--- src/rtl/calc_pkg.sv ---
// Shared definitions for the calculation path: operation codes, the
// sequential ALU state encoding and the datapath width used by the
// controller and the ALU.
package calc_pkg;

  localparam int CALC_WIDTH = 16;

  // Opcode as presented by the controller on the op port.
  typedef enum logic [1:0] {
    OP_ADD = 2'd0,
    OP_SUB = 2'd1,
    OP_MUL = 2'd2,
    OP_DIV = 2'd3
  } alu_op_t;

  // Sequencer states of the ALU.
  typedef enum logic [1:0] {
    IDLE = 2'd0,
    CALC = 2'd1,
    DONE = 2'd2
  } alu_state_t;

  // Function selected in the shared iterative datapath.
  typedef enum logic {
    MODE_MUL = 1'b0,
    MODE_DIV = 1'b1
  } iter_mode_t;

endpackage

--- src/rtl/seq_alu_iter.sv ---
// Shared magnitude datapath: LSB-first shift-add multiply and restoring
// divide, one bit per step. Both functions reuse the same hi/lo register
// pair and the same WIDTH+1 bit adder.
//
// MUL: lo holds the multiplier, m the multiplicand; {hi, lo} ends up as the
//      2*WIDTH-bit product.
// DIV: lo holds the dividend and collects quotient bits, m the divisor,
//      hi the partial remainder; result is {remainder, quotient}.
//
// result is the value the register pair takes at the current step, and
// done flags that the current step is the last one, so the caller can
// capture the final answer on the same edge that retires the last step.
module seq_alu_iter
  import calc_pkg::*;
#(
  parameter int WIDTH = CALC_WIDTH
) (
  input  logic               clk,
  input  logic               reset,
  input  logic               load,
  input  logic               step,
  input  iter_mode_t         mode,
  input  logic [WIDTH-1:0]   opa,
  input  logic [WIDTH-1:0]   opb,
  output logic               done,
  output logic [2*WIDTH-1:0] result
);

  localparam int CW = $clog2(WIDTH);

  iter_mode_t       mode_q;
  logic [WIDTH-1:0] hi;
  logic [WIDTH-1:0] lo;
  logic [WIDTH-1:0] m;
  logic [CW-1:0]    cnt;

  logic [WIDTH:0]   sum;
  logic [WIDTH:0]   shifted;
  logic [WIDTH:0]   diff;
  logic [WIDTH-1:0] hi_nx;
  logic [WIDTH-1:0] lo_nx;

  // One multiply or divide step computed from the current register pair.
  always_comb begin
    // NOTE: every signal driven here gets a value before any branch, so no
    // path can leave it unassigned and infer a latch.
    hi_nx   = hi;
    lo_nx   = lo;
    sum     = {1'b0, hi} + (lo[0] ? {1'b0, m} : '0);
    shifted = {hi, lo[WIDTH-1]};
    diff    = shifted - {1'b0, m};
    if (mode_q == MODE_MUL) begin
      // Add the multiplicand if the current multiplier bit is set, then
      // shift the whole pair right by one.
      hi_nx = sum[WIDTH:1];
      lo_nx = {sum[0], lo[WIDTH-1:1]};
    end else if (!diff[WIDTH]) begin
      // Trial subtraction fits: keep it and shift in a 1 quotient bit.
      hi_nx = diff[WIDTH-1:0];
      lo_nx = {lo[WIDTH-2:0], 1'b1};
    end else begin
      // Trial subtraction went negative: restore and shift in a 0.
      hi_nx = shifted[WIDTH-1:0];
      lo_nx = {lo[WIDTH-2:0], 1'b0};
    end
  end

  assign result = {hi_nx, lo_nx};
  assign done   = (cnt == CW'(WIDTH - 1));

  // Operand load and per-step register update.
  always_ff @(posedge clk or posedge reset) begin
    // NOTE: the working registers are cleared on reset as well, so an
    // aborted calculation leaves no stale partial state behind.
    if (reset) begin
      mode_q <= MODE_MUL;
      hi     <= '0;
      lo     <= '0;
      m      <= '0;
      cnt    <= '0;
    end else if (load) begin
      // NOTE: non-blocking assignments so every register samples the values
      // from before this edge, independent of statement order.
      mode_q <= mode;
      hi     <= '0;
      lo     <= (mode == MODE_MUL) ? opb : opa;
      m      <= (mode == MODE_MUL) ? opa : opb;
      cnt    <= '0;
    end else if (step) begin
      hi     <= hi_nx;
      lo     <= lo_nx;
      cnt    <= cnt + 1'b1;
    end
  end

endmodule

--- src/rtl/seq_alu.sv ---
// Multi-cycle signed ALU for the controller's start_calc/ALU_finish
// handshake. ADD/SUB and divide-by-zero resolve after one CALC cycle;
// MUL/DIV run WIDTH steps through seq_alu_iter on operand magnitudes and
// get their sign restored here. ALU_out and the flags are registered and
// change only on entry to DONE; ALU_finish marks the DONE cycle.
module seq_alu
  import calc_pkg::*;
#(
  parameter int WIDTH = CALC_WIDTH
) (
  input  logic             clk,
  input  logic             reset,
  input  logic             start_calc,
  input  logic [1:0]       op,
  input  logic [WIDTH-1:0] ALU_in1,
  input  logic [WIDTH-1:0] ALU_in2,
  output logic [WIDTH-1:0] ALU_out,
  output logic             ALU_finish,
  output logic             busy,
  output logic             overflow,
  output logic             div_by_zero
);

  // Product magnitude limits for the positive and negative result ranges.
  localparam logic [2*WIDTH-1:0] MAG_POS_MAX = {{(WIDTH+1){1'b0}}, {(WIDTH-1){1'b1}}};
  localparam logic [2*WIDTH-1:0] MAG_NEG_MAX = {{WIDTH{1'b0}}, 1'b1, {(WIDTH-1){1'b0}}};

  alu_state_t       state;
  alu_state_t       next_state;
  alu_op_t          op_in;
  alu_op_t          op_q;
  logic [WIDTH-1:0] a_q;
  logic [WIDTH-1:0] b_q;
  logic             neg_q;
  logic             quick;

  logic             load;
  logic             step;
  logic [WIDTH-1:0] a_mag;
  logic [WIDTH-1:0] b_mag;
  logic             iter_done;
  logic [2*WIDTH-1:0] iter_result;
  iter_mode_t       iter_mode;

  logic [WIDTH-1:0]   res_out;
  logic               res_ovf;
  logic               res_dbz;
  logic [WIDTH-1:0]   add_res;
  logic [WIDTH-1:0]   sub_res;
  logic [2*WIDTH-1:0] prod_fix;
  logic [WIDTH-1:0]   quot;
  logic [WIDTH-1:0]   quot_fix;

  assign op_in = alu_op_t'(op);

  // Magnitudes of the incoming operands; |-2^(WIDTH-1)| still fits unsigned.
  assign a_mag     = ALU_in1[WIDTH-1] ? (~ALU_in1 + 1'b1) : ALU_in1;
  assign b_mag     = ALU_in2[WIDTH-1] ? (~ALU_in2 + 1'b1) : ALU_in2;
  assign iter_mode = (op_in == OP_DIV) ? MODE_DIV : MODE_MUL;

  // Operations that finish after a single CALC cycle.
  assign neg_q = a_q[WIDTH-1] ^ b_q[WIDTH-1];
  assign quick = (op_q == OP_ADD) || (op_q == OP_SUB) ||
                 ((op_q == OP_DIV) && (b_q == '0));

  seq_alu_iter #(.WIDTH(WIDTH)) u_iter (
    .clk    (clk),
    .reset  (reset),
    .load   (load),
    .step   (step),
    .mode   (iter_mode),
    .opa    (a_mag),
    .opb    (b_mag),
    .done   (iter_done),
    .result (iter_result)
  );

  // State register.
  always_ff @(posedge clk or posedge reset) begin
    if (reset) state <= IDLE;
    else       state <= next_state;
  end

  // Next-state and datapath control; start_calc is only looked at in IDLE.
  always_comb begin
    next_state = state;
    load       = 1'b0;
    step       = 1'b0;
    case (state)
      IDLE: begin
        if (start_calc) begin
          load       = 1'b1;
          next_state = CALC;
        end
      end
      CALC: begin
        if (quick) begin
          next_state = DONE;
        end else begin
          step = 1'b1;
          if (iter_done) next_state = DONE;
        end
      end
      DONE:    next_state = IDLE;
      default: next_state = IDLE;
    endcase
  end

  // Operand latch, captured together with the opcode on acceptance.
  always_ff @(posedge clk or posedge reset) begin
    if (reset) begin
      op_q <= OP_ADD;
      a_q  <= '0;
      b_q  <= '0;
    end else if (load) begin
      op_q <= op_in;
      a_q  <= ALU_in1;
      b_q  <= ALU_in2;
    end
  end

  // Result value, sign fix-up and flags for the operation in progress.
  always_comb begin
    res_out  = '0;
    res_ovf  = 1'b0;
    res_dbz  = 1'b0;
    add_res  = a_q + b_q;
    sub_res  = a_q - b_q;
    prod_fix = neg_q ? (~iter_result + 1'b1) : iter_result;
    quot     = iter_result[WIDTH-1:0];
    quot_fix = neg_q ? (~quot + 1'b1) : quot;
    case (op_q)
      OP_ADD: begin
        res_out = add_res;
        res_ovf = (a_q[WIDTH-1] == b_q[WIDTH-1]) && (add_res[WIDTH-1] != a_q[WIDTH-1]);
      end
      OP_SUB: begin
        res_out = sub_res;
        res_ovf = (a_q[WIDTH-1] != b_q[WIDTH-1]) && (sub_res[WIDTH-1] != a_q[WIDTH-1]);
      end
      OP_MUL: begin
        res_out = prod_fix[WIDTH-1:0];
        res_ovf = neg_q ? (iter_result > MAG_NEG_MAX) : (iter_result > MAG_POS_MAX);
      end
      OP_DIV: begin
        if (b_q == '0) begin
          res_dbz = 1'b1;
        end else begin
          // Only -2^(WIDTH-1) / -1 yields a positive quotient of 2^(WIDTH-1).
          res_out = quot_fix;
          res_ovf = !neg_q && quot[WIDTH-1];
        end
      end
      default: ;
    endcase
  end

  // Output registers, loaded only on the edge that enters DONE.
  always_ff @(posedge clk or posedge reset) begin
    if (reset) begin
      ALU_out     <= '0;
      overflow    <= 1'b0;
      div_by_zero <= 1'b0;
    end else if ((state == CALC) && (next_state == DONE)) begin
      ALU_out     <= res_out;
      overflow    <= res_ovf;
      div_by_zero <= res_dbz;
    end
  end

  assign ALU_finish = (state == DONE);
  assign busy       = (state != IDLE);

endmodule
--- config.mk ---
export PLATFORM = asap7
export DESIGN_NAME = seq_alu
export DESIGN_NICKNAME = d
export VERILOG_FILES = /design/src/rtl/calc_pkg.sv /design/src/rtl/seq_alu_iter.sv /design/src/rtl/seq_alu.sv
export SDC_FILE = /design/constraint.sdc
export NUM_CORES = 1
export LEC_CHECK = 0
export BUFFER_PORTS_ARGS = -buffer_cell BUFx2_ASAP7_75t_R
export CELL_PAD_IN_SITES_DETAIL_PLACEMENT = 0
export CELL_PAD_IN_SITES_GLOBAL_PLACEMENT = 2
export CORE_MARGIN = 1.5
export CORE_UTILIZATION = 38
export CORNER = TC
export DETAILED_ROUTE_END_ITERATION = 10
export HOLD_SLACK_MARGIN = 3.0
export PLACE_DENSITY = 0.88
export RECOVER_POWER = 100
export SYNTH_ARGS = -nofsm -noshare
export SYNTH_HDL_FRONTEND = slang
export SYNTH_SLANG_ARGS = --single-unit
--- constraint.sdc ---
# times in ps, capacitances in fF
create_clock -name clk -period 520 [get_ports clk]
set_clock_uncertainty 15 [all_clocks]
set_input_delay 52 -clock clk [delete_from_list [all_inputs] [get_ports clk]]
set_output_delay 52 -clock clk [all_outputs]
set_load 1 [all_outputs]
==> results of run 1 <==
## worst min-delay path, stage by stage
cell and delay [ps]:
BUFx2 19, OR3x1 27, OA21x2 17
## stage by stage
stage / cells / cell area (um2)
after global routing: 1739 / 190
after floorplan: 1481 / 177
after global placement: 1701 / 187
after detailed placement: 1701 / 187
after CTS: 1735 / 190
final: 1739 / 190
## cell families after synthesis
| kind of cell | after synthesis | share of synthesized area |
|---|---|---|
| compound gates | 422 | 0.286 |
| xor+xnor | 119 | 0.112 |
| fa+ha+maj | 39 | 0.0327 |
| buf+inv | 212 | 0.0797 |
| flops | 107 | 0.236 |
| other cells | 1 | 0.000254 |
| simple gates | 475 | 0.254 |
## layer usage
metal | GRT usage | routed length (um)
M3 | 0.180 | 2190
M5 | 0.0169 | 82
M6 | 0 | 0
M4 | 0.0157 | 461
M7 | 0 | 0
M2 | 0.236 | 1870
## state kept, by name, summed over array words and instances (netlist names)
| name | count |
|---|---|
| u_iter.lo | 16 |
| a_q | 16 |
| b_q | 16 |
| u_iter.m | 16 |
| div_by_zero | 1 |
| op_q | 2 |
| state | 2 |
| u_iter.hi | 16 |
| u_iter.cnt | 4 |
| overflow | 1 |
| u_iter.mode_q | 1 |
| ALU_out | 16 |
## synthesized netlist by cell type (all sizes together) (5+ instances only)
| master | instances | area [um2] |
|---|---|---|
| AOI211 | 10 | 1.75 |
| OA211 | 28 | 3.27 |
| AND5 | 8 | 0.933 |
| OR5 | 10 | 1.17 |
| MAJ | 32 | 4.20 |
| AND4 | 24 | 2.46 |
| AND3 | 57 | 5.00 |
| AO21 | 119 | 10.4 |
| NAND2 | 80 | 7.00 |
| OAI21 | 29 | 3.38 |
| AND2 | 102 | 9.10 |
| NAND3 | 6 | 0.962 |
| OA22 | 5 | 0.729 |
| OAI22 | 9 | 1.31 |
| OR4 | 15 | 1.53 |
| AO31 | 5 | 1.17 |
| AOI21 | 25 | 2.92 |
| XOR2 | 33 | 5.29 |
| OR3 | 92 | 8.05 |
| NOR3 | 6 | 0.962 |
| BUF | 100 | 8.65 |
| NOR2 | 43 | 3.76 |
| AOI22 | 6 | 0.875 |
| OR2 | 32 | 2.80 |
| OA31 | 8 | 1.75 |
| OA21 | 101 | 10.3 |
| INV | 112 | 5.07 |
| AO32 | 15 | 1.75 |
| XNOR2 | 86 | 13.9 |
| FA | 7 | 1.43 |
| AO221 | 27 | 3.94 |
| AO211 | 8 | 1.87 |
| AO22 | 18 | 2.38 |
| DFFASRHQN | 107 | 40.6 |
## final cells by class
cell class	count	share of cell area
Tie cell	107	0.0246
Tap cell	156	0.0239
Inverter	112	0.0269
Clock inverter	3	0.00299
Sequential cell	107	0.213
Clock buffer	12	0.00774
Multi-Input combinational cell	1055	0.620
Timing Repair Buffer	187	0.0811
## power by group through the flow
stage / sequential [mW] / combinational (mW) / clock (mW)
floorplan: 0.495 / 2.15 / 0
global placement: 0.556 / 2.47 / 0
detailed placement: 0.558 / 2.48 / 0
CTS: 0.549 / 2.51 / 0.148
global route: 0.560 / 2.62 / 0.154
finish: 0.551 / 2.52 / 0.146
## final timing paths
path	to	startpoint	cells past startpoint
min in group asynchronous	u_iter.m[5]	reset	4
min reg2reg	ALU_out[7]	ALU_out[7]	1
max	ALU_out[14]	b_q[0]	16
min	a_q[3]	ALU_in1[3]	3
max in group asynchronous	ALU_out[4]	reset	5
max reg2reg	ALU_out[14]	b_q[0]	16
## repair_timing
item,CTS,global route
gates resized for setup,3,3
endpoints found under the hold margin,44,1
setup endpoints to repair,4,5
setup buffers,6,6
hold buffers,14,1
pin swaps,14,14
==> flow_summary_export.csv, run 1 <==
group,metric,value,unit
detailed_routing,postRouteAntennaNets,0,
place,port_buffers,56,
floorplanning,die_area,590,um2
grt,grt_pass1_wl,6910,um
run,max_cap_violations,0,
timing,max_slew_margin,-0.135,
power,clockPowerShare,0.045,
layout,layout.area.seq,40.6,um2
power,combinationalPowerShare,0.783,
detailed_routing,routed_wl,4610,um
power,p_switching,1.47,mW
clock_network,clockBufferDepth,2,
timing,fin_crit,586,ps
worst_setup_path,path_class,"reg2reg",
floorplanning,ios,57,
run_status,status,"finished with violations",
min_path,hold_path_class,"in2reg",
place,dp_hpwl,3660,um
layout,fillers,2299,
layout,area_delta_synth_final,10.5,%
layout,final_nets,1623,
worst_setup_path,critPathMaxFanout,2,
clock_network,cts_tree,"done",
detailed_routing,drcViolationCount,0,
timing,period_share,1.13,
worst_setup_path,worst_ep_required_time,562,ps
grt,grt_pass1_vias,12200,
power,p_leak,141,nW
synthesis,yosysSeqAreaShare,0.236,
grt,grt_usage,0.0922,
layout,mostFrequentLayoutCell,"AO21x1",
power,p_total,3.22,mW
power,p_per_area,16900,nW/um2
power,seqPwrFrac,0.171,
place,finalWeightedCongestion,0.601,
worst_setup_path,critPathMaxStageDelay,66,ps
floorplanning,initial_utilization,0.385,
place,dp_slack,-55.7,ps
floorplanning,fp.coreArea,447,um2
layout,drive_gt1_frac,0.414,
layout,multi_input_area,118,um2
worst_setup_path,crit_path_cell_trace,"OR2x2 -> FAx1 -> INVx1 -> FAx1 -> FAx1 -> MAJx2 -> AO221x1 -> OA211x2 -> OA22x2 -> MAJx2 -> MAJx2 -> MAJx2 -> MAJx2 -> XOR2x2 -> AO221x1 -> OA31x2",
clock_network,clkLatencyLatePin,73,ps
detailed_routing,num_vias,14000,
timing,drv_slew,110,
timing,rsz0062_at_grt,"yes",
layout,utilization,0.426,
detailed_routing,drt_iter0_markers,379,
timing,fin_setup_tns,-107,ps
worst_setup_path,cp-start-kind,"register",
detailed_routing,drt_pass1_iterations,4,
synthesis,synth_area_per_cell,0.125,um2
timing,hold_ws,7.13,ps
floorplanning,die_h,24.3,um
synthesis,synth_cells,1375,
synthesis,syn_area,172,um2
worst_setup_path,cp.arrival,628,ps
clock_network,clk_pin_slew,33,ps
worst_setup_path,reg2reg_slack,-66,ps
timing,setup_ws,-66.4,ps
worst_setup_path,path_common_cell,"MAJx2",
layout,diodes,0,
detailed_routing,avgRoutedWirePerCell,2.65,um
grt,grt_overflow_total,0,
clock_network,numCtsBuffers,9,
synthesis,ys_ff_latch,107,
floorplanning,rows,78,
clock_network,clock-sinks,107,
worst_setup_path,crit_family,"adder cells",
power,irDropWorstVdd,4.25,mV
timing,setup_viol_count_final,4,
power,internal_power,1.74,mW
power,swShare,0.458,
run_status,violations,"max-slew violations, negative setup slack",
worst_setup_path,end_kind,"register",
timing,hold_viol,0,
synthesis,synth_top_flop_cell,"DFFASRHQNx1",
worst_setup_path,slowest_stage,"DFFASRHQNx1",
layout,layout_common_cells,"AO21x1, DFFASRHQNx1, TIEHIx1, INVx1, OA21x2",
synthesis,synth-async-reset-ratio,1.00,
clock_network,htree_levels,3,
detailed_routing,viasPerCell,8.07,
clock_network,root_buffer,"BUFx4",
timing,max_freq,1710,MHz
synthesis,ys_warn_count,1,
worst_setup_path,critPathBufInv,1,
synthesis,yosysUniqueCellTypes,52,
floorplanning,fp.dieW,24.3,um
grt,grt_max_degree,73,
timing,worst_slew_pin_slew,363,ps
Power figures use the tool's default switching activity.
==> run 2, diff against run 1 <==
Settings changed: CELL_PAD_IN_SITES_DETAIL_PLACEMENT 0 to unset, CELL_PAD_IN_SITES_GLOBAL_PLACEMENT 2 to unset, CORE_UTILIZATION 38 to 50, PLACE_DENSITY 0.88 to 0.8.
Clock period 520 ps to 470 ps, I/O delays scaled along.
==> run 2 against run 1 <==
  * The flow still finishes with violations (max-slew violations, negative setup slack)
  * Clock-buffer cell count fell by 3
  * Combinational power increased by 21%
  * First-iteration DRC count grew 13%
  * Critical endpoint unchanged
==> flow_summary_export.csv, run 2 (synthesis results as in run 1) <==
group,metric,value,unit
detailed_routing,route.m4.wl,630,um
clock_network,cts_tree,"done",
floorplanning,rows,68,
detailed_routing,viasPerCell,8.03,
detailed_routing,avgRoutedWirePerCell,2.40,um
power,p_leak,160,nW
grt,grt_usage,0.113,
timing,setup_viol_count_final,18,
worst_setup_path,cp-start-kind,"register",
clock_network,clk_pin_slew,39,ps
worst_setup_path,critPathMaxFanout,2,
power,irDropWorstVdd,4.95,mV
min_path,hold_path_class,"in2reg",
worst_setup_path,r2r_start,"b_q[0]",
timing,max_slew_margin,-0.128,
timing,period_share,1.22,
clock_network,htree_levels,3,
run_status,status,"finished with violations",
timing,drv_slew,79,
worst_setup_path,worst_ep_required_time,514,ps
clock_network,root_buffer,"BUFx4",
floorplanning,fp.dieW,21.6,um
run,max_cap_violations,0,
clock_network,clockBufferDepth,2,
place,dpl.cell_count,1785,
floorplanning,die_area,465,um2
timing,rsz0062_at_grt,"yes",
layout,diodes,0,
layout,area_delta_synth_final,17.4,%
place,finalWeightedCongestion,0.616,
worst_setup_path,path_class,"reg2reg",
grt,grt_pass1_vias,13000,
detailed_routing,drcViolationCount,0,
worst_setup_path,cp-startpoint,"b_q[0]",
power,p_per_area,18800,nW/um2
detailed_routing,dr.max_layer_used,"M7",
timing,worst_slew_pin_slew,361,ps
min_path,min-delay-start,"ALU_in1[3]",
grt,grt_overflow_total,0,
layout,fin_cells,1849,
timing,setup_ws,-103,ps
detailed_routing,postRouteAntennaNets,0,
floorplanning,die_h,21.6,um
timing,fin_crit,573,ps
grt,grt_max_degree,79,
timing,max_freq,1740,MHz
worst_setup_path,end_kind,"register",
detailed_routing,routedLengthm2,1480,um
grt,grt_pass1_wl,6760,um
layout,layout_common_cells,"BUFx3, AO21x1, DFFASRHQNx1, TIEHIx1",
floorplanning,initial_utilization,0.506,
run_status,violations,"max-slew violations, negative setup slack",
clock_network,numCtsBuffers,9,
layout,utilization,0.594,
layout,mostFrequentLayoutCell,"BUFx3",
floorplanning,ios,57,
detailed_routing,routed_wl,4440,um
worst_setup_path,cp.arrival,617,ps
floorplanning,fp.coreArea,340,um2
detailed_routing,drt_pass1_iterations,4,
clock_network,clkLatencyLatePin,75,ps
layout,final_nets,1752,
place,dp_hpwl,3530,um
detailed_routing,drt_iter0_markers,429,
clock_network,clock-sinks,107,
worst_setup_path,reg2reg_slack,-103,ps
detailed_routing,num_vias,14800,
detailed_routing,dr_wl_m3,2220,um
timing,hold_viol,0,
layout,drive_gt1_frac,0.462,
place,port_buffers,56,
## run 2: changes by cell type in the layout (fill, tap and decap cells not counted), sizes merged
cell / change
BUF: +126
INV: +4
## run 2: critical path: stages (launching register included)
cell         delay, ps
DFFASRHQNx1         68
OR2x2               30
FAx1                20
INVx1               18
FAx1                38
FAx1                35
MAJx2               37
AO221x1             32
OA211x2             37
OA22x2              28
MAJx2               26
MAJx2               28
MAJx2               27
MAJx2               28
XOR2x2              32
AO221x1             29
OA31x2              27
## run 2: worst paths after layout
path,to,cells past startpoint
min in group asynchronous,ALU_out[6],5
max in group asynchronous,u_iter.m[6],6
hold / removal,a_q[3],4
setup / recovery,ALU_out[14],16
setup reg to reg,ALU_out[14],16
hold reg to reg,ALU_out[7],1
## run 2: cell type report
| cell class | instances | area (um2) |
|---|---|---|
| clock inverters | 7 | 1.09 |
| multi-input cells | 1055 | 118 |
| flip-flops and latches | 107 | 40.6 |
| fillers | 1691 | 138 |
| inverters | 112 | 5.12 |
| repair buffers | 316 | 27.4 |
| clock buffers | 9 | 0.919 |
| tie cells | 107 | 4.68 |
| well taps | 136 | 3.97 |
## run 2: repair_timing
action                                  CTS  global route
setup buffers                            10             5
endpoints found under the setup margin   16            18
hold buffers                             27             7
pin swaps                                23            26
endpoints found under the hold margin    49             8
resized for setup                         8             9
## run 2: where the power goes
part | switching [mW] | leakage, nW | total [mW] | internal (mW)
Sequential | 0.148 | 18.9 | 0.593 | 0.445
Clock | 0.113 | 2.33 | 0.161 | 0.0479
Combinational | 1.42 | 139 | 3.04 | 1.61
Total | 1.68 | 160 | 3.79 | 2.11
## run 2: per-stage QoR
| step | setup slack [ps] | TNS [ps] | area, um2 | hold WS, ps | total power [mW] |
|---|---|---|---|---|---|
| final | -103 | -502 | 202 | 12.3 | 3.79 |
| after detailed placement | -102 | -471 | 196 | 43.0 | 3.55 |
| after global placement | -101 | -362 | 196 | 42.3 | 3.51 |
| after CTS | -110 | -433 | 201 | 3.42 | 3.74 |
| after global routing | -119 | -761 | 202 | 5.59 | 3.91 |
| after floorplan | -111 | -348 | 177 | 40.2 | 2.93 |
## run 2: layer usage
metal | track usage | vias to the layer above
M2 | 0.267 | 8044
M7 | 0.00146 | -
M1 | - | 5400
M6 | 0 | 2
M4 | 0.0256 | 114
M3 | 0.233 | 1276
M5 | 0.0224 | 6
==> run 3, diff against run 2 <==
Settings changed: REMOVE_ABC_BUFFERS set to 1.
==> run 3 against run 2 <==
  * The run still ends with max-slew violations, negative setup slack unresolved
  * Register-to-register slack got worse by 15 ps
  * Worst setup slack got worse by 15 ps
  * Sequential share of layout area is 0.096 points higher
  * Non-clock buffer count is 7 lower
  * Wire length shrank 3.4%
  * Sequential cell count unchanged
  * Global-route usage is 0.42 points lower
  * Die area unchanged
  * Hold slack worse by 6.0 ps
  * First-iteration DRC count decreased by 8.9%
  * Core utilization down 0.28 points
  * Cell area shrank 0.48%
  * Critical path type unchanged
  * Critical endpoint unchanged
==> flow_summary_export.csv, run 3 (synthesis results as in run 1) <==
group,metric,value,unit
run_status,status,"finished with violations",
run_status,violations,"max-slew violations, negative setup slack",
grt,grt_pass1_wl,6560,um
place,placed_area,197,um2
power,p_leak,160,nW
detailed_routing,avgRoutedWirePerCell,2.33,um
layout,fin_cells,1841,
timing,setup_ws,-118,ps
clock_network,root_buffer,"BUFx4",
clock_network,numCtsBuffers,9,
detailed_routing,dr_wl_m3,2140,um
place,finalWeightedCongestion,0.610,
worst_setup_path,end_kind,"register",
floorplanning,die_h,21.6,um
run,max_cap_violations,0,
detailed_routing,drt_pass1_iterations,4,
worst_setup_path,reg2reg_slack,-118,ps
worst_setup_path,cp.arrival,625,ps
place,dpl.cell_count,1792,
clock_network,clock-sinks,107,
timing,fin_crit,588,ps
detailed_routing,routedLengthm2,1440,um
floorplanning,fp.coreArea,340,um2
clock_network,htree_levels,3,
min_path,hold_path_class,"in2reg",
clock_network,cts_tree,"done",
worst_setup_path,cp-startpoint,"a_q[0]",
detailed_routing,route.m4.wl,631,um
detailed_routing,drcViolationCount,0,
detailed_routing,viasPerCell,7.95,
layout,drive_gt1_frac,0.458,
worst_setup_path,reg2reg_depth,16,
grt,grt_overflow_total,0,
grt,grt_pass1_vias,12800,
timing,rsz0062_at_grt,"yes",
timing,hold_ws,6.26,ps
layout,stdcell_area,201,um2
timing,hold_viol,0,
floorplanning,initial_utilization,0.506,
layout,fillers,1717,
floorplanning,die_area,465,um2
floorplanning,fp.dieW,21.6,um
worst_setup_path,r2r_start,"a_q[0]",
clock_network,clockBufferDepth,2,
worst_setup_path,r2r_end,"ALU_out[14]",
layout,diodes,0,
detailed_routing,num_vias,14600,
layout,layout_common_cells,"BUFx3, AO21x1, DFFASRHQNx1, TIEHIx1, INVx1",
grt,grt_max_degree,85,
layout,utilization,0.592,
floorplanning,rows,68,
floorplanning,ios,57,
worst_setup_path,path_class,"reg2reg",
detailed_routing,dr.max_layer_used,"M6",
power,irDropWorstVdd,5.43,mV
timing,setup_viol_count_final,16,
worst_setup_path,crit_end,"ALU_out[14]",
clock_network,clkLatencyLatePin,70,ps
worst_setup_path,critPathMaxFanout,2,
detailed_routing,routed_wl,4290,um
worst_setup_path,cp-start-kind,"register",
power,p_per_area,18700,nW/um2
layout,mostFrequentLayoutCell,"BUFx3",
power,p_total,3.76,mW
place,dp_hpwl,3390,um
place,port_buffers,56,
grt,grt_usage,0.109,
worst_setup_path,worst_ep_required_time,507,ps
layout,area_delta_synth_final,16.8,%
timing,worst_slew_pin_slew,475,ps
timing,drv_slew,85,
detailed_routing,postRouteAntennaNets,0,
timing,max_freq,1700,MHz
clock_network,clk_pin_slew,32,ps
timing,period_share,1.25,
timing,max_slew_margin,-0.485,
detailed_routing,drt_iter0_markers,391,
layout,final_nets,1745,
-- run 3: cell count changes in the layout (fill, tap and decap cells not counted), moves of 2 or more --
cell   before  now
INVx3       2    4
BUFx3     194  201
INVx5       2    0
BUFx2     101   89
-- run 3: area by class of cell --
class                           count  area [um2]  area share
Clock buffer                       12        1.37     0.00681
Tie cell                          107        4.68      0.0233
Inverter                          112        5.10      0.0254
Tap cell                          136        3.97      0.0197
Multi-Input combinational cell   1055         118       0.588
Clock inverter                      3       0.262     0.00130
Timing Repair Buffer              309        26.9       0.134
Sequential cell                   107        40.6       0.202
-- run 3: per-stage QoR --
step,setup WS (ps),setup TNS [ps]
floorplan,-258,-6359
global placement,-99.6,-489
detailed placement,-107,-567
CTS,-119,-500
global route,-136,-831
finish,-118,-551
-- run 3: how the worst min path moves through the flow --
stage,cells after the start,from,end
after floorplan,1,ALU_out[13],ALU_out[13]
after global placement,1,ALU_out[7],ALU_out[7]
after detailed placement,1,ALU_out[13],ALU_out[13]
after CTS,3,ALU_in1[7],a_q[7]
after global routing,3,ALU_in1[4],a_q[4]
final,3,ALU_in2[10],b_q[10]
-- run 3: what timing repair did --
| action | in CTS | in global routing |
|---|---|---|
| endpoints found under the hold margin | 34 | 6 |
| endpoints found under the setup margin | 18 | 18 |
| setup buffers | 10 | 4 |
| pin swaps | 34 | 18 |
| gates resized for setup | 10 | 4 |
| hold buffers | 14 | 6 |
-- run 3: critical path: stages (launching register included) --
cell and delay, ps:
DFFASRHQNx1 66, OR2x2 30, FAx1 21, INVx1 19, FAx1 38, FAx1 35
MAJx2 37, AO221x1 33, OA211x2 37, OA22x2 29, MAJx2 30, MAJx2 31
MAJx2 30, MAJx2 29, XOR2x2 33, AO221x1 30, OA31x2 27
-- run 3: metal layers --
metal / up-vias / global-route usage
M1: 5384 / -
M2: 7948 / 0.260
M3: 1225 / 0.228
M4: 80 / 0.0215
M5: 4 / 0.0158
M6: 0 / 0.00322
M7: - / 0
-- run 3: where the power goes --
group / total, mW / internal, mW / switching [mW]
clock network: 0.149 / 0.0562 / 0.0927
logic: 3.02 / 1.61 / 1.41
registers: 0.587 / 0.446 / 0.141
